Note: the PDK is modified. The flow below ran on IHP SG13G2 with a modified .lib file, in which the cells' delays, pin capacitances and power were randomly rescaled. The results are therefore not those of the original IHP SG13G2. The other PDK files (.lef, .gds, wire RC) are unchanged.

### src/rtl/packet_dispatch_ctrl.sv
// Ingress controller for the 3-channel router: parses header/payload/CRC, pushes to the matched FIFO, commits or flushes at packet end.
// Optional: define PKT_STATS_EN to add drop_cnt / crc_err_cnt statistics outputs.
module packet_dispatch_ctrl #(
    parameter int unsigned DATA_WIDTH = 8,
    parameter int unsigned DATA_SIZE  = 6
) (
    input  logic                  clk,
    input  logic                  rst_n,
    input  logic [DATA_WIDTH-1:0] data_in,
    input  logic                  data_in_req,
    output logic                  data_in_ack,
    output logic [2:0]            fifo_push,
    output logic [DATA_WIDTH-1:0] fifo_data_in,
    input  logic [2:0]            fifo_full,
    output logic [2:0]            fifo_wr_ptr_upd,
    output logic [2:0]            fifo_flush,
    input  logic [1:0]            ch0_addr,
    input  logic [1:0]            ch1_addr,
    input  logic [1:0]            ch2_addr,
    input  logic                  crc_en,
    output logic                  busy
`ifdef PKT_STATS_EN
    ,
    output logic [7:0]            drop_cnt,
    output logic [7:0]            crc_err_cnt
`endif
);

    localparam int unsigned N_CH   = 3;
    localparam int unsigned ADDR_W = 2;
    localparam int unsigned CRC_W  = 8;
    localparam logic [CRC_W-1:0] CRC_POLY = 8'h07;

    typedef enum logic [1:0] {
        HDR = 2'd0,
        PAY = 2'd1,
        CRC = 2'd2,
        END = 2'd3
    } state_t;

    state_t                 state_q;
    logic [N_CH-1:0]        ch_oh_q;      // latched target, all-zero means drop mode
    logic [DATA_SIZE-1:0]   rem_q;
    logic                   crc_en_q;
    logic [CRC_W-1:0]       crc_q;
    logic [N_CH-1:0]        upd_q;
    logic [N_CH-1:0]        flush_q;

    logic [ADDR_W-1:0]      hdr_addr;
    logic [DATA_SIZE-1:0]   hdr_len;
    logic [N_CH-1:0]        hdr_oh;
    logic [N_CH-1:0]        tgt_oh;
    logic                   ack;
    logic                   xfer;
    logic                   crc_ok;

    // CRC-8 (poly 0x07), MSB-first, one byte per call
    function automatic logic [CRC_W-1:0] crc8_upd(input logic [CRC_W-1:0] c,
                                                  input logic [DATA_WIDTH-1:0] d);
        logic [CRC_W-1:0] r;
        r = c ^ CRC_W'(d);
        for (int i = 0; i < 8; i++) begin
            if (r[CRC_W-1]) r = (r << 1) ^ CRC_POLY;
            else            r = r << 1;
        end
        return r;
    endfunction

    assign hdr_addr = data_in[DATA_WIDTH-1 -: ADDR_W];
    assign hdr_len  = data_in[DATA_SIZE-1:0];
    assign crc_ok   = (CRC_W'(data_in) == crc_q);

    // Address match, ch0 has highest priority
    always_comb begin
        hdr_oh = '0;
        if      (ch0_addr == hdr_addr) hdr_oh = 3'b001;
        else if (ch1_addr == hdr_addr) hdr_oh = 3'b010;
        else if (ch2_addr == hdr_addr) hdr_oh = 3'b100;
    end

    // Handshake and zero-latency push; ack never looks at data_in_req
    always_comb begin
        tgt_oh = '0;
        ack    = 1'b0;
        case (state_q)
            HDR: begin
                tgt_oh = hdr_oh;
                ack    = (hdr_oh == '0) || ((fifo_full & hdr_oh) == '0);
            end
            PAY: begin
                tgt_oh = ch_oh_q;
                ack    = (ch_oh_q == '0) || ((fifo_full & ch_oh_q) == '0);
            end
            CRC:     ack = 1'b1;
            default: ack = 1'b0;
        endcase
        ack = ack & rst_n;
        xfer = data_in_req & ack;
    end

    assign data_in_ack     = ack;
    assign fifo_push       = (xfer && (state_q == HDR || state_q == PAY)) ? tgt_oh : '0;
    assign fifo_data_in    = (fifo_push != '0) ? data_in : '0;
    assign fifo_wr_ptr_upd = upd_q;
    assign fifo_flush      = flush_q;
    assign busy            = (state_q != HDR);

    // Packet FSM with registered commit/flush pulses
    always_ff @(posedge clk or negedge rst_n) begin
        if (!rst_n) begin
            state_q  <= HDR;
            ch_oh_q  <= '0;
            rem_q    <= '0;
            crc_en_q <= 1'b0;
            crc_q    <= '0;
            upd_q    <= '0;
            flush_q  <= '0;
        end else begin
            upd_q   <= '0;
            flush_q <= '0;
            case (state_q)
                HDR: begin
                    if (xfer) begin
                        ch_oh_q  <= hdr_oh;
                        rem_q    <= hdr_len;
                        crc_en_q <= crc_en;
                        crc_q    <= crc8_upd('0, data_in);
                        if (hdr_len != '0) begin
                            state_q <= PAY;
                        end else if (crc_en) begin
                            state_q <= CRC;
                        end else begin
                            state_q <= END;
                            upd_q   <= hdr_oh;
                        end
                    end
                end
                PAY: begin
                    if (xfer) begin
                        rem_q <= rem_q - DATA_SIZE'(1);
                        crc_q <= crc8_upd(crc_q, data_in);
                        if (rem_q == DATA_SIZE'(1)) begin
                            if (crc_en_q) begin
                                state_q <= CRC;
                            end else begin
                                state_q <= END;
                                upd_q   <= ch_oh_q;
                            end
                        end
                    end
                end
                CRC: begin
                    if (xfer) begin
                        state_q <= END;
                        if (crc_ok) upd_q   <= ch_oh_q;
                        else        flush_q <= ch_oh_q;
                    end
                end
                default: state_q <= HDR;
            endcase
        end
    end

`ifdef PKT_STATS_EN
    // Saturating per-packet statistics, updated in END
    always_ff @(posedge clk or negedge rst_n) begin
        if (!rst_n) begin
            drop_cnt    <= '0;
            crc_err_cnt <= '0;
        end else if (state_q == END) begin
            if (ch_oh_q == '0 && drop_cnt != 8'hFF)
                drop_cnt <= drop_cnt + 8'd1;
            if (flush_q != '0 && crc_err_cnt != 8'hFF)
                crc_err_cnt <= crc_err_cnt + 8'd1;
        end
    end
`endif

endmodule
### config.mk
export PLATFORM = ihp-sg13g2
export DESIGN_NAME = packet_dispatch_ctrl
export DESIGN_NICKNAME = d
export VERILOG_FILES = /design/src/rtl/packet_dispatch_ctrl.sv
export SDC_FILE = /design/constraint.sdc
export NUM_CORES = 1
export LEC_CHECK = 0
export CAP_MARGIN = 20
export CELL_PAD_IN_SITES_DETAIL_PLACEMENT = 1
export CELL_PAD_IN_SITES_GLOBAL_PLACEMENT = 1
export CORE_MARGIN = 20
export CORE_UTILIZATION = 45
export DETAILED_ROUTE_END_ITERATION = 16
export DONT_BUFFER_PORTS = 1
export LIB_FILES = /design/modified/sg13g2_stdcell_typ_1p20V_25C.lib
export PLACE_DENSITY_LB_ADDON = 0.1
export SYNTH_ARGS = -nofsm -noshare
export SYNTH_HDL_FRONTEND = slang
export SYNTH_SLANG_ARGS = --single-unit
export TNS_END_PERCENT = 50
### constraint.sdc
create_clock -name clk -period 5.23 [get_ports clk]
set_input_delay 0.2615 -clock clk [delete_from_list [all_inputs] [get_ports clk]]
set_output_delay 0.2615 -clock clk [all_outputs]
set_load 0.01 [all_outputs]
### ihp-sg13g2_excerpts/config.mk
# Some lines of ihp-sg13g2/config.mk
# A value set with ?= is a default, which the design's own settings replace.
export DONT_USE_CELLS += \
sg13g2_lgcp_1 \
sg13g2_sighold \
sg13g2_slgcp_1 \
sg13g2_dfrbp_2
export IO_PLACER_V ?= Metal2
export IO_PLACER_H ?= Metal3
export MIN_ROUTING_LAYER    ?= Metal2
export MAX_ROUTING_LAYER    ?= Metal5
### ihp-sg13g2_excerpts/tech.lef
# Some lines of ihp-sg13g2/lef/sg13g2_tech.lef
LAYER Metal2
  TYPE ROUTING ;
  DIRECTION VERTICAL ;
  PITCH 0.48 ;
  WIDTH 0.20 ;
END Metal2
LAYER Metal3
  TYPE ROUTING ;
  DIRECTION HORIZONTAL ;
  PITCH 0.42 ;
  WIDTH 0.20 ;
END Metal3
LAYER Metal4
  TYPE ROUTING ;
  DIRECTION VERTICAL ;
  PITCH 0.48 ;
  WIDTH 0.20 ;
END Metal4
LAYER Metal5
  TYPE ROUTING ;
  DIRECTION HORIZONTAL ;
  PITCH 0.42 ;
  WIDTH 0.20 ;
END Metal5
# Some lines of ihp-sg13g2/lef/sg13g2_stdcell.lef
SITE CoreSite
  CLASS CORE ;
  SIZE 0.48 BY 3.78 ;
END CoreSite
### ihp-sg13g2_excerpts/setRC.tcl
# Some lines of ihp-sg13g2/setRC.tcl
# Resistance in kohm and capacitance in pF, per um of wire. Final timing uses extracted values instead.
set_layer_rc -layer Metal2 -resistance 2.53519E-03 -capacitance 1.69121E-04
set_layer_rc -layer Metal3 -resistance 1.54329E-03 -capacitance 1.82832E-04
set_layer_rc -layer Metal4 -resistance 6.31424E-04 -capacitance 1.66454E-04
set_layer_rc -layer Metal5 -resistance 6.84051E-04 -capacitance 8.57431E-05
set_wire_rc -signal -resistance 2.07259E-03 -capacitance 1.73072E-04
set_wire_rc -clock -resistance 2.48603E-03 -capacitance 1.44812E-04
### ihp-sg13g2_excerpts/modified/cells.lib
/* modified .lib (not the original values) */
/* An excerpt, not the whole library; the values are the modified ones that the flow read. Cells:
   for some kinds of gate, the type with the most instances after synthesis of run 1. It also covers
   part of the worst setup path after layout of run 1. Delay tables are given for some arcs of that
   path, cut to the rows and columns near its slews and loads. Where several tables fit an arc's
   edges, the slowest sets its delay; tables that set no delay on this path are left out. Further
   tables are examples, with their first few index points only. Everything else is left out. */
/* /design/modified/sg13g2_stdcell_typ_1p20V_25C.lib (modified) */
library (sg13g2_stdcell_typ_1p20V_25C) {
  delay_model : table_lookup;
  capacitive_load_unit (1,pf);
  leakage_power_unit : "1pW";
  time_unit : "1ns";
  voltage_unit : "1V";
  input_threshold_pct_fall : 50;
  input_threshold_pct_rise : 50;
  nom_voltage : 1.2;
  output_threshold_pct_fall : 50;
  output_threshold_pct_rise : 50;
  slew_lower_threshold_pct_fall : 20;
  slew_lower_threshold_pct_rise : 20;
  slew_upper_threshold_pct_fall : 80;
  slew_upper_threshold_pct_rise : 80;
  power_lut_template (POWER_7x7ds1) {
    variable_1 : input_transition_time;
    variable_2 : total_output_net_capacitance;
  }
  lu_table_template (TIMING_DELAY_7x7ds1) {
    variable_1 : input_net_transition;
    variable_2 : total_output_net_capacitance;
  }
  power_lut_template (passive_POWER_7x1ds1) {
    variable_1 : input_transition_time;
  }
  cell (sg13g2_a21oi_1) {
    area : 9.072;
    cell_leakage_power : 64.1071;
    pin (Y) {
      direction : "output";
      function : "!((A1*A2)+B1)";
      max_capacitance : 0.3;
    }
    pin (A1) {
      direction : "input";
      capacitance : 0.00250155;
    }
    pin (A2) {
      direction : "input";
      capacitance : 0.00253108;
    }
    pin (B1) {
      direction : "input";
      capacitance : 0.00238898;
    }
  }
  cell (sg13g2_a21oi_2) {
    area : 14.5152;
    pin (Y) {
      direction : "output";
      function : "!((A1*A2)+B1)";
      max_capacitance : 0.6;
      timing () {
        related_pin : "B1";
        timing_sense : negative_unate;
        timing_type : combinational;
        when : "(A1 * !A2)";
        cell_fall (TIMING_DELAY_7x7ds1) {
          index_1 ("0.3294, 0.6408");
          index_2 ("0.001, 0.0468");
          values ( \
            "0.0741155, 0.244929", \
            "0.0939875, 0.334853" \
          );
        }
      }
    }
    pin (A1) {
      direction : "input";
      capacitance : 0.00482482;
    }
    pin (A2) {
      direction : "input";
      capacitance : 0.00504663;
    }
    pin (B1) {
      direction : "input";
      capacitance : 0.00468129;
    }
  }
  cell (sg13g2_and2_1) {
    area : 9.072;
    cell_leakage_power : 88.0704;
    pin (X) {
      direction : "output";
      function : "(A*B)";
      max_capacitance : 0.3;
      timing () {
        related_pin : "B";
        timing_sense : positive_unate;
        timing_type : combinational;
        cell_rise (TIMING_DELAY_7x7ds1) {
          index_1 ("0.174, 0.3294, 0.6408");
          index_2 ("0.001, 0.0234");
          values ( \
            "0.135146, 0.213059", \
            "0.16859, 0.24928", \
            "0.214385, 0.303585" \
          );
        }
      }
    }
    pin (A) {
      direction : "input";
      capacitance : 0.00302565;
    }
    pin (B) {
      direction : "input";
      capacitance : 0.00301798;
    }
  }
  cell (sg13g2_buf_1) {
    area : 7.2576;
    cell_leakage_power : 59.5712;
    pin (X) {
      direction : "output";
      function : "A";
      max_capacitance : 0.3;
      timing () {
        related_pin : "A";
        timing_sense : positive_unate;
        timing_type : combinational;
        cell_rise (TIMING_DELAY_7x7ds1) {
          index_1 ("0.0186, 0.0966");
          index_2 ("0.001, 0.0234");
          values ( \
            "0.0864796, 0.200648", \
            "0.144375, 0.259657" \
          );
        }
      }
    }
    pin (A) {
      direction : "input";
      capacitance : 0.00226339;
    }
  }
  cell (sg13g2_dfrbpq_1) {
    area : 48.9888;
    cell_leakage_power : 245.048;
    pin (Q) {
      direction : "output";
      function : "IQ";
      max_capacitance : 0.3;
      timing () {
        related_pin : "CLK";
        timing_sense : non_unate;
        timing_type : rising_edge;
        cell_rise (TIMING_DELAY_7x7ds1) {
          index_1 ("0.0966, 0.174, 0.3294");
          index_2 ("0.001, 0.0234");
          values ( \
            "0.366439, 0.490837", \
            "0.414953, 0.539122", \
            "0.487626, 0.611753" \
          );
        }
      }
    }
    pin (CLK) {
      direction : "input";
      capacitance : 0.00235423;
      internal_power () {
        rise_power (passive_POWER_7x1ds1) {
          index_1 ("0.0186, 0.0966");
          values ( \
            "0.0107154, 0.0103407" \
          );
        }
      }
    }
    pin (D) {
      direction : "input";
      capacitance : 0.00120668;
    }
    pin (RESET_B) {
      direction : "input";
      capacitance : 0.00432366;
    }
    ff (IQ,IQN) {
      clear : "RESET_B'";
      clocked_on : "CLK";
      next_state : "D";
    }
  }
  cell (sg13g2_inv_1) {
    area : 5.4432;
    cell_leakage_power : 34.6518;
    pin (Y) {
      direction : "output";
      function : "!(A)";
      max_capacitance : 0.3;
      timing () {
        related_pin : "A";
        timing_sense : negative_unate;
        timing_type : combinational;
        cell_rise (TIMING_DELAY_7x7ds1) {
          index_1 ("0.0186, 0.0966, 0.174");
          index_2 ("0.001, 0.0234, 0.039");
          values ( \
            "0.0318753, 0.13159, 0.198612", \
            "0.0617418, 0.197437, 0.26713", \
            "0.0766619, 0.249597, 0.327417" \
          );
        }
      }
    }
    pin (A) {
      direction : "input";
      capacitance : 0.00341227;
    }
  }
  cell (sg13g2_mux2_1) {
    area : 18.144;
    cell_leakage_power : 182.291;
    pin (X) {
      direction : "output";
      function : "(!S*A0)+(S*A1)";
      max_capacitance : 0.3;
      timing () {
        related_pin : "A0";
        timing_sense : positive_unate;
        timing_type : combinational;
        cell_rise (TIMING_DELAY_7x7ds1) {
          index_1 ("0.0186, 0.0966");
          index_2 ("0.001, 0.0234, 0.039");
          values ( \
            "0.143861, 0.272455, 0.353285", \
            "0.208528, 0.337729, 0.418735" \
          );
        }
      }
    }
    pin (A0) {
      direction : "input";
      capacitance : 0.00233566;
    }
    pin (A1) {
      direction : "input";
      capacitance : 0.00242307;
    }
    pin (S) {
      direction : "input";
      capacitance : 0.00424226;
    }
  }
  cell (sg13g2_nand2_1) {
    area : 7.2576;
    cell_leakage_power : 34.1232;
    pin (Y) {
      direction : "output";
      function : "!(A*B)";
      max_capacitance : 0.3;
    }
    pin (A) {
      direction : "input";
      capacitance : 0.00297251;
    }
    pin (B) {
      direction : "input";
      capacitance : 0.00306746;
    }
  }
  cell (sg13g2_nand3_1) {
    area : 9.072;
    pin (Y) {
      direction : "output";
      function : "!(A*B*C)";
      max_capacitance : 0.3;
      timing () {
        related_pin : "B";
        timing_sense : negative_unate;
        timing_type : combinational;
        cell_fall (TIMING_DELAY_7x7ds1) {
          index_1 ("0.0966, 0.174, 0.3294");
          index_2 ("0.001, 0.0234, 0.039");
          values ( \
            "0.091989, 0.258755, 0.367181", \
            "0.111867, 0.295349, 0.405667", \
            "0.138669, 0.357891, 0.476775" \
          );
        }
      }
    }
    pin (A) {
      direction : "input";
      capacitance : 0.00296616;
    }
    pin (B) {
      direction : "input";
      capacitance : 0.00309977;
    }
    pin (C) {
      direction : "input";
      capacitance : 0.00306855;
    }
  }
  cell (sg13g2_nor2_1) {
    area : 7.2576;
    cell_leakage_power : 58.0465;
    pin (Y) {
      direction : "output";
      function : "!(A+B)";
      max_capacitance : 0.3;
    }
    pin (A) {
      direction : "input";
      capacitance : 0.00258458;
    }
    pin (B) {
      direction : "input";
      capacitance : 0.0024812;
    }
  }
  cell (sg13g2_nor2b_2) {
    area : 12.7008;
    pin (Y) {
      direction : "output";
      function : "!(A+!B_N)";
      max_capacitance : 0.6;
      timing () {
        related_pin : "B_N";
        timing_sense : positive_unate;
        timing_type : combinational;
        cell_rise (TIMING_DELAY_7x7ds1) {
          index_1 ("0.0966, 0.174");
          index_2 ("0.001, 0.0468, 0.078");
          values ( \
            "0.219178, 0.473999, 0.643355", \
            "0.26664, 0.522952, 0.692242" \
          );
        }
      }
    }
    pin (A) {
      direction : "input";
      capacitance : 0.0048209;
    }
    pin (B_N) {
      direction : "input";
      capacitance : 0.0022784;
    }
  }
  cell (sg13g2_o21ai_1) {
    area : 9.072;
    cell_leakage_power : 96.2464;
    pin (Y) {
      direction : "output";
      function : "!((A1+A2)*B1)";
      max_capacitance : 0.3;
      timing () {
        related_pin : "A1";
        timing_sense : negative_unate;
        timing_type : combinational;
        cell_rise (TIMING_DELAY_7x7ds1) {
          index_1 ("0.0186, 0.0966, 0.174");
          index_2 ("0.001, 0.0234, 0.039");
          values ( \
            "0.0808782, 0.270589, 0.400491", \
            "0.115371, 0.309799, 0.440043", \
            "0.1378, 0.343356, 0.474077" \
          );
        }
      }
      internal_power () {
        related_pin : "B1";
        rise_power (POWER_7x7ds1) {
          index_1 ("0.0186, 0.0966");
          index_2 ("0.001, 0.0234, 0.039");
          values ( \
            "0.00100116, 0.00130476, 0.00130026", \
            "0.000910496, 0.00116523, 0.00118827" \
          );
        }
      }
    }
    pin (A1) {
      direction : "input";
      capacitance : 0.00286582;
    }
    pin (A2) {
      direction : "input";
      capacitance : 0.00283951;
    }
    pin (B1) {
      direction : "input";
      capacitance : 0.00272819;
    }
  }
  cell (sg13g2_or2_1) {
    area : 9.072;
    cell_leakage_power : 59.7454;
    pin (X) {
      direction : "output";
      function : "(A+B)";
      max_capacitance : 0.3;
      timing () {
        related_pin : "A";
        timing_sense : positive_unate;
        timing_type : combinational;
        cell_rise (TIMING_DELAY_7x7ds1) {
          index_1 ("0.0186, 0.0966, 0.174");
          index_2 ("0.001, 0.0234");
          values ( \
            "0.057494, 0.124788", \
            "0.095401, 0.163229", \
            "0.119847, 0.188561" \
          );
        }
      }
    }
    pin (A) {
      direction : "input";
      capacitance : 0.00266625;
    }
    pin (B) {
      direction : "input";
      capacitance : 0.00248089;
    }
  }
  cell (sg13g2_xnor2_1) {
    area : 14.5152;
    cell_leakage_power : 126.599;
    pin (Y) {
      direction : "output";
      function : "!(A^B)";
      max_capacitance : 0.3;
      timing () {
        related_pin : "A";
        timing_sense : non_unate;
        timing_type : combinational;
        cell_rise (TIMING_DELAY_7x7ds1) {
          index_1 ("0.0186, 0.0966");
          index_2 ("0.001, 0.0234");
          values ( \
            "0.0625555, 0.214377", \
            "0.0942285, 0.25137" \
          );
        }
      }
      internal_power () {
        related_pin : "B";
        rise_power (POWER_7x7ds1) {
          index_1 ("0.0186, 0.0966, 0.174");
          index_2 ("0.001, 0.0234, 0.039");
          values ( \
            "0.00453416, 0.00451531, 0.00441244", \
            "0.00434196, 0.00443182, 0.00440998", \
            "0.00434514, 0.00443976, 0.00440842" \
          );
        }
      }
    }
    pin (A) {
      direction : "input";
      capacitance : 0.0053407;
    }
    pin (B) {
      direction : "input";
      capacitance : 0.00483389;
    }
  }
}
Results with the modified .lib:
; ---- Word-level counts from Yosys, hierarchy flattened
; Cells that the tools add are included.
[totals]
regBits = 26
input_bits = 21
output_inout_bits = 19
elab_cells = 133
[op_classes]
addsub = 1
eq_ne = 11
n_mux = 77
n_bitwise = 21
reduce_logical = 16
[ops]
columns = op, count
row1 = 2-to-1 mux 8 bit, 31
row2 = 2-to-1 mux 3 bit, 31
row3 = NOT 3 bit, 16
row4 = case mux 8 bit (2 select lines), 1
row5 = logical NOT 3 bit, 4
row6 = 2-to-1 mux 6 bit, 2
row7 = case mux 6 bit (2 select lines), 1
row8 = 2-to-1 mux 2 bit, 5
row9 = case mux 3 bit (3 select lines), 1
row10 = equality test 8 bit, 1
row11 = bitwise XOR 8 bit, 1
row12 = bitwise AND 3 bit, 2
row13 = equality test 2 bit, 3
row14 = equality test 6 x 1 -> 1 bit (second input constant), 1
row15 = != test 2 bit (second input constant), 3
row16 = case mux 2 bit (3 select lines), 1
row17 = case mux 3 bit (2 select lines), 1
row18 = nonzero test 6 bit, 1
row19 = subtractor 6 x 1 -> 6 bit (second input constant), 1
row20 = AND reduction 4 bit, 1
row21 = nonzero test 2 bit, 2
row22 = logical OR 1 bit, 3
row23 = case mux 1 bit (3 select lines), 1
row24 = AND reduction 3 bit, 1
row25 = other kinds (9), 11

; ---- Longest topological paths before layout
; Gate-level depths: netlist of run 1.
[logic_depth]
ltp_word = 40
mapped_depth = 9
ltp_nobuf = 7

; ---- Least setup slack after synthesis of run 1
; No wires, ideal clock.
[synth_timing]
path_kind = reg-to-output
startpoint = register state_q[1]
endpoint = output fifo_data_in[0]
arrival_ns = 1.813
t_required_ns = 4.969
slack_ns = 3.155
stages_incl_launch_ff = 7
path_buffers = 0
cell_sequence = dfrbpq_1 nor2b_2 nand3_1 nor3_1 a21oi_2 nor3_2 and2_1
[synth_via]
elab_chain_cells = 8
word_cells_on_any_way = 12
cone_classes = eq/ne: 2 / mux: 4 / bitwise: 2 / reduce/logical: 4
[synth_lines]
columns = item, line
row1 = start: declaration, 41  ; state_t state_q;
row2 = start signal: assignment, 111  ; state_q <= HDR;
row3 = start signal: assignment, 129  ; state_q <= PAY;
row4 = start signal: assignment, 131  ; state_q <= CRC;
row5 = equality test 2 bit (tied with other cells), 85  ; case (state_q)
row6 = case mux 1 bit (3 select lines), 85
row7 = bitwise AND 1 bit, 97  ; ack = ack & rst_n;
row8 = bitwise AND 1 bit, 98  ; xfer = data_in_req & ack;
row9 = logical AND 1 bit, 102  ; assign fifo_push = (xfer && (state_q == HDR || state_q == PAY)) ? tgt_oh : '0;
row10 = 2-to-1 mux 3 bit *, 102
row11 = nonzero test 3 bit *, 103  ; assign fifo_data_in = (fifo_push != '0) ? data_in : '0;
row12 = 2-to-1 mux 8 bit *, 103
row13 = end: declaration, 13  ; output logic [DATA_WIDTH-1:0] fifo_data_in,
; Every way passes the cells marked *; elsewhere a longest branch is shown, timed or not.

; ---- Worst setup path after layout of run 1
[layout_timing]
startpoint = register state_q[0]
endpoint = output fifo_data_in[5]
; The elaborated chain is that of the path after synthesis.

; ---- Use of the excerpt's cells after synthesis of run 1
[synth_cells_by_type]
columns = lib_cell, count, total_area_um2
row1 = xnor2_1, 34, 493.5
row2 = dfrbpq_1, 26, 1273.7
row3 = o21ai_1, 24, 217.7
row4 = and2_1, 21, 190.5
row5 = a21oi_1, 17, 154.2
row6 = nand2_1, 17, 123.4
row7 = nor2_1, 13, 94.3
row8 = mux2_1, 9, 163.3
row9 = or2_1, 8, 72.6
row10 = buf_1, 7, 50.8
row11 = nand3_1, 5, 45.4
row12 = inv_1, 5, 27.2
row13 = a21oi_2, 1, 14.5
row14 = nor2b_2, 1, 12.7
row15 = types not in the excerpt (15), 52, 605.8
row16 = all cells, 240, 3539.7

; ---- Slew, load and delay along the final worst setup path of run 1
; With extracted wires. A load is pins plus wire; the timer also models wire resistance, so a delay can differ from the table's value at that load.
[layout_launch]
path_kind = reg-to-output
launch_clock_arrival_ns = 0.3820
[layout_path_arcs]
columns = lib_cell, pins, edges, wire_delay_in_ns, input_slew_ns, load_pF, arc_delay_ns
row1 = dfrbpq_1, CLK -> Q, rise -> rise, 0.0000, 0.0973, 0.0162, 0.4515
row2 = nor2b_2, B_N -> Y, rise -> rise, 0.0001, 0.1401, 0.0284, 0.3984
row3 = nand3_1, B -> Y, rise -> fall, 0.0003, 0.2932, 0.0099, 0.2160
row4 = nor3_1, B -> Y, fall -> rise, 0.0001, 0.1545, 0.0202, 0.5420
row5 = a21oi_2, B1 -> Y, rise -> fall, 0.0002, 0.5484, 0.0340, 0.2461
row6 = nor3_2, A -> Y, fall -> rise, 0.0008, 0.2114, 0.0475, 0.6315
row7 = and2_1, B -> X, rise -> rise, 0.0009, 0.6163, 0.0154, 0.2676
[layout_capture]
arrival_ns = 3.1380
t_required_ns = 4.9685
slack_ns = 1.8306

Results with the modified .lib:
==> results of run 1 <==
critical path: stages (launching register included):
cell,delay (ns)
dfrbpq_1,0.45
nor2b_2,0.40
nand3_1,0.22
nor3_1,0.54
a21oi_2,0.25
nor3_2,0.63
and2_1,0.27
cells by family (layout without fill, tap and decap cells):
kind of cell	Yosys count	in the layout	share of synthesized area
simple gates	93	93	0.234
compound gates	55	55	0.156
xor+xnor	41	41	0.168
flops	26	26	0.360
buf+inv	16	21	0.0364
mux	9	9	0.0461
power by group through the flow:
| stage | Sequential [uW] | Combinational [uW] | Clock [uW] |
|---|---|---|---|
| after CTS | 402 | 306 | 71.4 |
| after floorplan | 390 | 232 | 0 |
| after detailed placement | 410 | 302 | 0 |
| after global routing | 409 | 349 | 78.7 |
| after global placement | 405 | 287 | 0 |
| final | 403 | 308 | 67.5 |
cell usage after synthesis, types with 2 or more instances:
cell	count
or2_1	8
nor3_1	6
and2_1	21
nor2_1	13
mux2_1	9
buf_1	7
a22oi_1	6
nand4_1	2
inv_1	5
a21oi_1	17
or3_1	2
buf_2	3
xor2_1	7
a221oi_1	6
dfrbpq_1	26
nand2b_1	7
nor4_1	4
xnor2_1	34
nand2_1	17
o21ai_1	24
nor2b_1	4
nand3_1	5
sequential cells by signal (all words and copies together), names as in the netlist:
name             flops
ch_oh_q              3
crc_en_q             1
crc_q                8
rem_q                6
state_q              2
fifo_wr_ptr_upd      3
fifo_flush           3
through the flow:
stage | std cells | hold slack (ns) | worst slack, ns | power [uW] | instance area (sq um)
6_report | 245 | 0.0464 | 1.83 | 778 | 3590
5_1_grt | 245 | 0.0352 | 1.59 | 836 | 3590
3_3_place_gp | 238 | 0.468 | 2.25 | 692 | 3500
2_1_floorplan | 240 | 0.445 | 3.16 | 622 | 3540
3_5_place_dp | 238 | 0.470 | 1.97 | 712 | 3500
4_1_cts | 245 | 0.0533 | 1.86 | 779 | 3590
routing by layer:
metal	routed length [um]	global-route usage
Metal4	105	0
Metal3	3480	0.105
Metal5	0	0
Metal2	4400	0.179
area by class of cell:
cell class              instances  share of cell area
flip-flops and latches         26               0.354
multi-input cells             198               0.595
clock buffers                   7              0.0252
inverters                       5             0.00757
repair buffers                  9              0.0182
how the worst max path moves through the flow:
stage | startpoint | endpoint | depth (start not counted)
after floorplan | state_q[1] | fifo_data_in[0] | 6
after global placement | state_q[0] | crc_q[2] | 10
after detailed placement | state_q[1] | crc_q[2] | 10
after CTS | state_q[0] | fifo_data_in[2] | 6
after global routing | state_q[1] | fifo_data_in[5] | 6
final | state_q[0] | fifo_data_in[5] | 6
placed cells by master (no fill, tap or decap), drive strengths merged:
cell type / n
dfrbpq: 26
nor4: 4
and2: 21
nand4: 2
inv: 5
nor2b: 5
nand3b: 1
nand3: 5
nor3: 7
a22oi: 6
buf: 16
nor2: 13
or2: 8
a21o: 1
nand2b: 7
or4: 1
a221oi: 6
a21oi: 18
xor2: 7
or3: 2
xnor2: 34
mux2: 9
nand2: 17
o21ai: 24
==> reports/results.tsv, run 1 <==
stage	metric	value	unit
outcome	status	complete, no violations	
yosys	Area contributors post-synth	dfrbpq_1 36%, xnor2_1 14%, o21ai_1 6.2%	
timing	Setup TNS	0	ns
floorplanning	DIE AREA	0.0166	sq mm
global_routing	initial antenna violation count	0	
timing	Least-Margin Pin Slew	0.616	ns
clock_network	CTS Sinks	26	
route	Vias	1686	
yosys	top_reg_cell synth	dfrbpq_1	
critical_path	crit path max fanout	8	
route	Avg WL per Cell	32.6	um
layout	Antenna Cells	0	
pwr	power share of the clock group	0.087	
job	Max-cap violations	0	
clock_network	cells resized by post-CTS repair	0	
floorplanning	Row Count	22	
clock_network	clock root buffer master	buf_4	
clock_network	TritonCTS Buffers	5	
yosys	largest area contributor in the netlist	dfrbpq_1	
global_routing	largest net degree at the start of global routing	29	
floorplanning	starting density of the core	0.482	
route	Vias/cell	6.88	
floorplanning	Core Region	0.00734	sq mm
yosys	top cell type's share of synthesized area	0.360	
timing	final setup vio count	0	
placed_design	Buffers on Ports	0	
global_routing	All-Layer GR Usage	0.0689	
clock_network	Worst-Skew Late Latency	0.38	ns
route	Final ANT Viol Nets	0	
placed_design	GPL Wtd Cong	0.505	
pwr	Max VDD drop	1.05	mV
floorplanning	Die Height	129	um
pwr	Pleak	0.158	uW
route	drt pass-1 iters	4	
layout	area used by multi-input combinational logic	0.00214	sq mm
global_routing	GR Overflow Total	0	
clock_network	H-tree depth	2	
yosys	Syn Nets	261	
critical_path	CP endpoint kind	output pin	
critical_path	Crit Path Category	reg -> out	
pwr	switching power	298	uW
critical_path	Worst EP arrival	3.14	ns
yosys	syn avg cell area	14.7	sq um
timing	RSZ-0062 raised after global routing	no	
yosys	synthesis-stage register bit count	26	
clock_network	Post-CTS Setup Bufs	0	
floorplanning	TAP cells	0	
critical_path	FF-to-FF setup slack	1.85	ns
placed_design	HPWL after detailed placement	6330	um
yosys	synthesized cell area	0.00354	sq mm
clock_network	maximum clock insertion buffer count	2	
pwr	pwr dens	216	mW/mm^2
pwr	Reg power frac	0.518	
route	final wirelength	7980	um
layout	post-layout util	0.489	
layout	share of post-route cells with drive strength above 1	0.0408	
global_routing	vias in the first global route	1811	
yosys	Mapped Cells	240	
timing	max-fanout violation count	0	
route	# DRC	0	
pwr	Pint	480	uW
floorplanning	I/O pin cnt	40	
critical_path	startpoint types	flip-flop	
clock_network	Post-CTS Hold Fix Bufs	0	
layout	filler cell count	526	
critical_path	RR Startpoint	state_q[0]	
route	DRT iter0 DRCs	136	
critical_path	RR Endpoint	crc_q[2]	
critical_path	worst r2r path cells	10	
clock_network	CTS tree	done	
timing	clk_skew	0.0197	ns
global_routing	first-pass GRT wire length	12600	um
yosys	Seq/Total Area, Yosys	0.360	
clock_network	Clock transition at path regs	0.10	ns
layout	nets	266	
timing	slew margin rel.	0.754	
pwr	Sw Share	0.383	
timing	Max Freq	0.294	GHz
timing	Slew Viols, Final	0	
hold_path	worst min path class	in -> async	
layout	storage element area	0.00127	sq mm
floorplanning	die boundary width	129	um
layout	P&R area growth vs syn	1.54	%
timing	final worst-path cycle share	0.650	
yosys	Synth Warn #	1	
critical_path	critical path data required time	4.97	ns
pwr	Comb power frac	0.396	
timing	Min Clock Period, post-route	3.40	ns
timing	final hold violation count	0	
yosys	count of cell types in the netlist	29	
Note: power is estimated with default switching activity, not from simulation.
==> run 2, diff against run 1 <==
--- a/config.mk
+++ b/config.mk
@@ -9,7 +9,7 @@
 export CELL_PAD_IN_SITES_DETAIL_PLACEMENT = 1
 export CELL_PAD_IN_SITES_GLOBAL_PLACEMENT = 1
 export CORE_MARGIN = 20
-export CORE_UTILIZATION = 45
+export CORE_UTILIZATION = 44
 export DETAILED_ROUTE_END_ITERATION = 16
 export DONT_BUFFER_PORTS = 1
 export LIB_FILES = /design/modified/sg13g2_stdcell_typ_1p20V_25C.lib
==> constraint.sdc (replaced) <==
create_clock -name clk -period 2.85 [get_ports clk]
set_input_delay 0.1425 -clock clk [delete_from_list [all_inputs] [get_ports clk]]
set_output_delay 0.1425 -clock clk [all_outputs]
set_load 0.01 [all_outputs]
Results with the modified .lib:
==> run 2 against run 1 <==
Count of clock-buffer cells in the layout unchanged; global-route usage rose by 0.13 points; combinational power up 89%; cell count up 6.1%; sequential share of layout area is 1.8 points lower; first-iteration DRC count down 48%; via count rose by 4.8%; core utilization fell by 0.083 points; critical path type unchanged; highest routed layer unchanged.
==> reports/results.tsv, run 2 (synthesis results as in run 1) <==
stage	metric	value	unit	change
timing	Max Freq	0.389	GHz	
clock_network	TritonCTS Buffers	5		unchanged
placed_design	GPL Wtd Cong	0.500		-0.99%
timing	max-fanout violation count	0		unchanged
layout	most frequent cells in the layout	34 x xnor2_1, 26 x dfrbpq_1, 24 x o21ai_1		
route	Final ANT Viol Nets	0		unchanged
route	Avg WL per Cell	33.2	um	+1.8%
critical_path	CP endpoint kind	output pin		
job	Max-cap violations	0		unchanged
critical_path	Worst EP arrival	2.43	ns	-0.71 ns
route	DRT iter0 DRCs	71		-48%
placed_design	Buffers on Ports	0		unchanged
hold_path	worst min path class	in -> reg		
global_routing	first-pass GRT wire length	13200	um	+4.7%
floorplanning	Row Count	23		+4.5%
critical_path	RR Endpoint	crc_q[5]		
pwr	Max VDD drop	3.25	mV	+210%
clock_network	CTS tree	done		
global_routing	All-Layer GR Usage	0.0702		+0.00127
floorplanning	die boundary width	130	um	+0.78%
pwr	Sw Share	0.388		+0.00574
timing	final hold violation count	0		unchanged
layout	Biggest register	crc_q		
timing	post-route setup slack	0.279	ns	-1.55 ns
route	Vias	1767		+4.8%
layout	biggest regs	crc_q x8, rem_q x6		
clock_network	Clock transition at path regs	0.10	ns	about the same
critical_path	worst r2r path cells	8		-2
floorplanning	I/O pin cnt	40		unchanged
route	final wirelength	8630	um	+8.0%
timing	final setup vio count	0		unchanged
timing	clk_skew	0.00944	ns	-0.0103 ns
route	# DRC	0		unchanged
outcome	status	complete, no violations		
placed_design	pre-CTS WS	0.378	ns	-1.59 ns
clock_network	Worst-Skew Late Latency	0.38	ns	about the same
layout	Antenna Cells	0		unchanged
clock_network	clock root buffer master	buf_4		
hold_path	hold_sp	data_in[0]		
pwr	power share of the clock group	0.090		+0.003
floorplanning	Core Region	0.00776	sq mm	+5.7%
pwr	Comb power frac	0.400		+0.004
critical_path	startpoint types	flip-flop		
layout	max FFs per register	8		unchanged
pwr	Reg power frac	0.510		-0.008
route	Vias/cell	6.80		-1.2%
pwr	Pleak	0.169	uW	+6.8%
route	drt pass-1 iters	4		unchanged
timing	Least-Margin Pin Slew	0.496	ns	-0.121 ns
layout	commonest non-fill, non-tap cell in the layout	xnor2_1		
placed_design	placed inst area	0.00352	sq mm	+0.41%
critical_path	crit path max fanout	8		unchanged
timing	Min Clock Period, post-route	2.57	ns	
pwr	switching power	565	uW	+90%
layout	share of post-route cells with drive strength above 1	0.0423		+0.00149
global_routing	largest net degree at the start of global routing	27		-6.9%
timing	RSZ-0062 raised after global routing	no		
pwr	Pint	889	uW	+85%
hold_path	worst hold path endpoint	rem_q[0]		
global_routing	GR Overflow Total	0		unchanged
layout	nets	281		+5.6%
clock_network	maximum clock insertion buffer count	2		unchanged
hold_path	Min-Delay Path Depth	3		
layout	P&R area growth vs syn	7.12	%	
floorplanning	TAP cells	0		unchanged
placed_design	HPWL after detailed placement	6370	um	+0.65%
timing	slew margin rel.	0.802		+0.0481
clock_network	CTS Sinks	26		unchanged
global_routing	initial antenna violation count	0		unchanged
critical_path	Crit Path Category	reg -> out		
timing	worst hold slack	0.0464	ns	+0.00000910 ns
floorplanning	DIE AREA	0.0168	sq mm	+1.6%
timing	Slew Viols, Final	0		unchanged
layout	final instance area	0.00379	sq mm	+5.5%
floorplanning	starting density of the core	0.456		-0.0259
timing	Setup TNS	0	ns	unchanged
pwr	pwr dens	383	mW/mm^2	+77%
global_routing	vias in the first global route	1845		+1.9%
timing	final worst-path cycle share	0.902		
clock_network	H-tree depth	2		unchanged
critical_path	RR Startpoint	state_q[0]		
floorplanning	Die Height	130	um	+0.78%
critical_path	FF-to-FF setup slack	0.33	ns	-1.52 ns
critical_path	critical path data required time	2.71	ns	-2.26 ns
==> run 2: area by class of cell <==
type | instances | area [sq um]
Fill cell | 556 | 3970
Sequential cell | 26 | 1270
Multi-Input combinational cell | 198 | 2140
Timing Repair Buffer | 24 | 263
Inverter | 5 | 27.2
Clock buffer | 7 | 90.7
==> run 2: power by group through the flow <==
stage	combinational (uW)	sequential [uW]	clock (uW)
floorplan	426	715	0
global placement	523	744	0
finish	582	741	131
detailed placement	558	751	0
CTS	572	739	134
global route	653	752	151
==> run 2: metal layers <==
metal   part of all wire  global-route usage  vias up  wire (um)
Metal1                 -                   -      888          -
Metal3              0.43               0.106       27       3740
Metal2              0.55               0.183      852       4730
Metal5                 0                   0        -          0
Metal4             0.017             0.00167        0        147
==> run 2: stage by stage <==
| stage | instances | utilization | total power, uW |
|---|---|---|---|
| final | 260 | 0.489 | 1450 |
| after global routing | 260 | 0.489 | 1560 |
| after CTS | 255 | 0.482 | 1440 |
| after detailed placement | 240 | 0.453 | 1310 |
| after global placement | 240 | 0.453 | 1270 |
| after floorplan | 240 | - | 1140 |
==> run 2: timing repair <==
item	in CTS	in global routing
endpoints found under the hold margin	35	0
setup buffers	0	1
setup endpoints to repair	0	8
hold buffers	8	0
gates resized for setup	0	0
==> run 2: critical path, cell delays in order (launching register included) <==
cell and delay [ns]:
dfrbpq_1 0.45, nor2b_2 0.29, nand3_1 0.16, nor3_1 0.32
a21oi_2 0.16, nor3_2 0.25, buf_8 0.26, and2_1 0.15
==> run 2: worst max-delay path by stage <==
stage / start / endpoint / depth (start not counted)
after floorplan: state_q[1] / crc_q[3] / 6
after global placement: state_q[0] / crc_q[3] / 6
after detailed placement: state_q[0] / crc_q[5] / 8
after CTS: state_q[0] / fifo_data_in[2] / 6
after global routing: state_q[0] / fifo_data_in[4] / 7
final: state_q[0] / fifo_data_in[4] / 7
==> run 3, diff against run 2 <==
--- a/config.mk
+++ b/config.mk
@@ -9,7 +9,7 @@
 export CELL_PAD_IN_SITES_DETAIL_PLACEMENT = 1
 export CELL_PAD_IN_SITES_GLOBAL_PLACEMENT = 1
 export CORE_MARGIN = 20
-export CORE_UTILIZATION = 44
+export CORE_UTILIZATION = 45
 export DETAILED_ROUTE_END_ITERATION = 16
 export DONT_BUFFER_PORTS = 1
 export LIB_FILES = /design/modified/sg13g2_stdcell_typ_1p20V_25C.lib
==> constraint.sdc (replaced) <==
create_clock -name clk -period 2.53 [get_ports clk]
set_input_delay 0.1265 -clock clk [delete_from_list [all_inputs] [get_ports clk]]
set_output_delay 0.1265 -clock clk [all_outputs]
set_load 0.01 [all_outputs]
Results with the modified .lib:
==> run 3 against run 2 <==
Power grew 13%; global-route usage grew 0.086 points; critical path depth is the same; worst hold slack lost 0.020 ns; combinational power grew 19%; sequential share of layout area shrank 0.91 points; via count grew 2.0%; largest cell class unchanged; critical path type unchanged.
==> reports/results.tsv, run 3 (synthesis results as in run 1) <==
stage	metric	value	unit	change
outcome	status	complete, no violations		
critical_path	crit path max fanout	4		-4
route	Vias/cell	6.60		-2.8%
timing	final worst-path cycle share	0.955		
floorplanning	I/O pin cnt	40		unchanged
floorplanning	die boundary width	129	um	-0.77%
floorplanning	Row Count	22		-4.3%
layout	filler cell count	524		-5.8%
placed_design	GPL Wtd Cong	0.502		+0.32%
pwr	Pint	1020	uW	+14%
pwr	pwr dens	422	mW/mm^2	+10%
placed_design	HPWL after detailed placement	6340	um	-0.56%
layout	max FFs per register	8		unchanged
pwr	switching power	631	uW	+12%
floorplanning	Core Region	0.00734	sq mm	-5.4%
timing	final setup vio count	0		unchanged
route	drt pass-1 iters	4		unchanged
timing	Min Clock Period, post-route	2.42	ns	
timing	Max Freq	0.414	GHz	
timing	clk_skew	0.0165	ns	+0.00703 ns
timing	Slew Viols, Final	0		unchanged
clock_network	CTS tree	done		
pwr	power share of the clock group	0.081		-0.009
clock_network	Worst-Skew Late Latency	0.37	ns	about the same
route	Avg WL per Cell	31.1	um	-6.2%
global_routing	vias in the first global route	1876		+1.7%
layout	storage element area	0.00128	sq mm	+0.28%
floorplanning	Die Height	129	um	-0.77%
global_routing	first-pass GRT wire length	13000	um	-1.6%
timing	Least-Margin Pin Slew	0.436	ns	-0.0595 ns
pwr	Pleak	0.144	uW	-15%
critical_path	startpoint types	flip-flop		
clock_network	H-tree depth	2		unchanged
clock_network	TritonCTS Buffers	5		unchanged
layout	Antenna Cells	0		unchanged
placed_design	placed inst area	0.00356	sq mm	+1.2%
route	Final ANT Viol Nets	0		unchanged
critical_path	critical path data required time	2.40	ns	-0.31 ns
layout	final instance area	0.00391	sq mm	+3.1%
route	DRT iter0 DRCs	127		+79%
critical_path	Worst EP arrival	2.29	ns	-0.14 ns
global_routing	initial antenna violation count	0		unchanged
clock_network	Clock transition at path regs	0.09	ns	about the same
critical_path	CP endpoint kind	output pin		
global_routing	GR Overflow Total	0		unchanged
timing	RSZ-0062 raised after global routing	yes		
pwr	Comb power frac	0.421		+0.021
pwr	Reg power frac	0.498		-0.012
floorplanning	starting density of the core	0.482		+0.0259
floorplanning	DIE AREA	0.0166	sq mm	-1.5%
layout	share of post-route cells with drive strength above 1	0.0733		+0.0310
layout	P&R area growth vs syn	10.4	%	
layout	post-layout util	0.532		+0.0436
layout	biggest regs	crc_q x8, rem_q x6		
global_routing	All-Layer GR Usage	0.0710		+0.000858
clock_network	maximum clock insertion buffer count	2		unchanged
timing	max-fanout violation count	0		unchanged
timing	final hold violation count	0		unchanged
global_routing	largest net degree at the start of global routing	27		unchanged
clock_network	CTS Sinks	26		unchanged
layout	commonest non-fill, non-tap cell in the layout	xnor2_1		
route	final wirelength	8500	um	-1.5%
route	# DRC	0		unchanged
timing	slew margin rel.	0.826		+0.0237
layout	area used by multi-input combinational logic	0.00215	sq mm	+0.59%
pwr	Sw Share	0.383		-0.00570
hold_path	worst min path class	in -> reg		
layout	nets	294		+4.6%
floorplanning	TAP cells	0		unchanged
pwr	Max VDD drop	4.64	mV	+43%
layout	most frequent cells in the layout	34 x xnor2_1, 25 x buf_1, 24 x o21ai_1, 24 x dfrbpq_1, 19 x and2_1		
layout	Biggest register	crc_q		
critical_path	Crit Path Category	reg -> out		
job	Max-cap violations	0		unchanged
route	Vias	1803		+2.0%
placed_design	Buffers on Ports	0		unchanged
clock_network	clock root buffer master	buf_4		
run 3: changes by cell type in the layout (fill, tap and decap cells not counted):
cell	previous run	this run
and2_2	0	2
nor3_1	6	5
or2_2	0	1
or2_1	8	7
buf_2	2	5
and2_1	21	19
dfrbpq_1	26	24
dfrbpq_2	0	2
buf_1	15	25
nor3_2	1	2
run 3: power groups by stage:
stage	combinational (uW)	clock, uW	sequential (uW)
after floorplan	480	0	805
after global placement	610	0	828
after detailed placement	648	0	833
after CTS	674	140	819
after global routing	783	157	834
final	694	133	821
run 3: worst paths after layout:
kind	startpoint	to	slack, ns	cells past startpoint
min reg2reg	rem_q[3]	rem_q[3]	0.59	2
max in group asynchronous	rst_n	fifo_flush[1]	0.72	3
max	state_q[0]	fifo_data_in[6]	0.11	7
min in group asynchronous	rst_n	rem_q[0]	1.05	2
max reg2reg	state_q[0]	rem_q[1]	0.14	9
min	data_in[0]	rem_q[0]	0.03	3
run 3: routing by layer:
metal,wire [um],GRT usage,part of all wire,vias up
Metal1,-,-,-,910
Metal2,4600,0.183,0.54,872
Metal3,3760,0.110,0.44,21
Metal4,139,0,0.016,0
Metal5,0,0,0,-
run 3: repair_timing:
item,4_1_cts,5_1_grt
resized for setup,2,6
pin swaps,2,5
hold buffers,8,0
setup buffers,3,5
setup endpoints to repair,8,9
hold endpoints to repair,35,0
run 3: through the flow:
stage	setup slack (ns)	power [uW]	instances	hold slack, ns	setup TNS (ns)
4_1_cts	0.0458	1630	264	0.0161	0
3_5_place_dp	0.115	1480	246	0.330	0
3_3_place_gp	0.239	1440	246	0.335	0
2_1_floorplan	0.490	1290	240	0.310	0
5_1_grt	-0.0204	1770	273	0.0215	-0.0618
6_report	0.113	1650	273	0.0266	0
run 3: final cells by class:
type / count / area share
Multi-Input combinational cell: 198 / 0.550
Timing Repair Buffer: 37 / 0.0929
Sequential cell: 26 / 0.327
Inverter: 5 / 0.00696
Clock buffer: 7 / 0.0232
run 3: worst max-delay path, cell delays in order, from the launching register on:
cell	delay, ns
dfrbpq_2	0.41
nor2b_2	0.25
nand3_1	0.18
nor3_2	0.22
a21oi_2	0.11
nor3_2	0.30
buf_2	0.29
and2_2	0.15
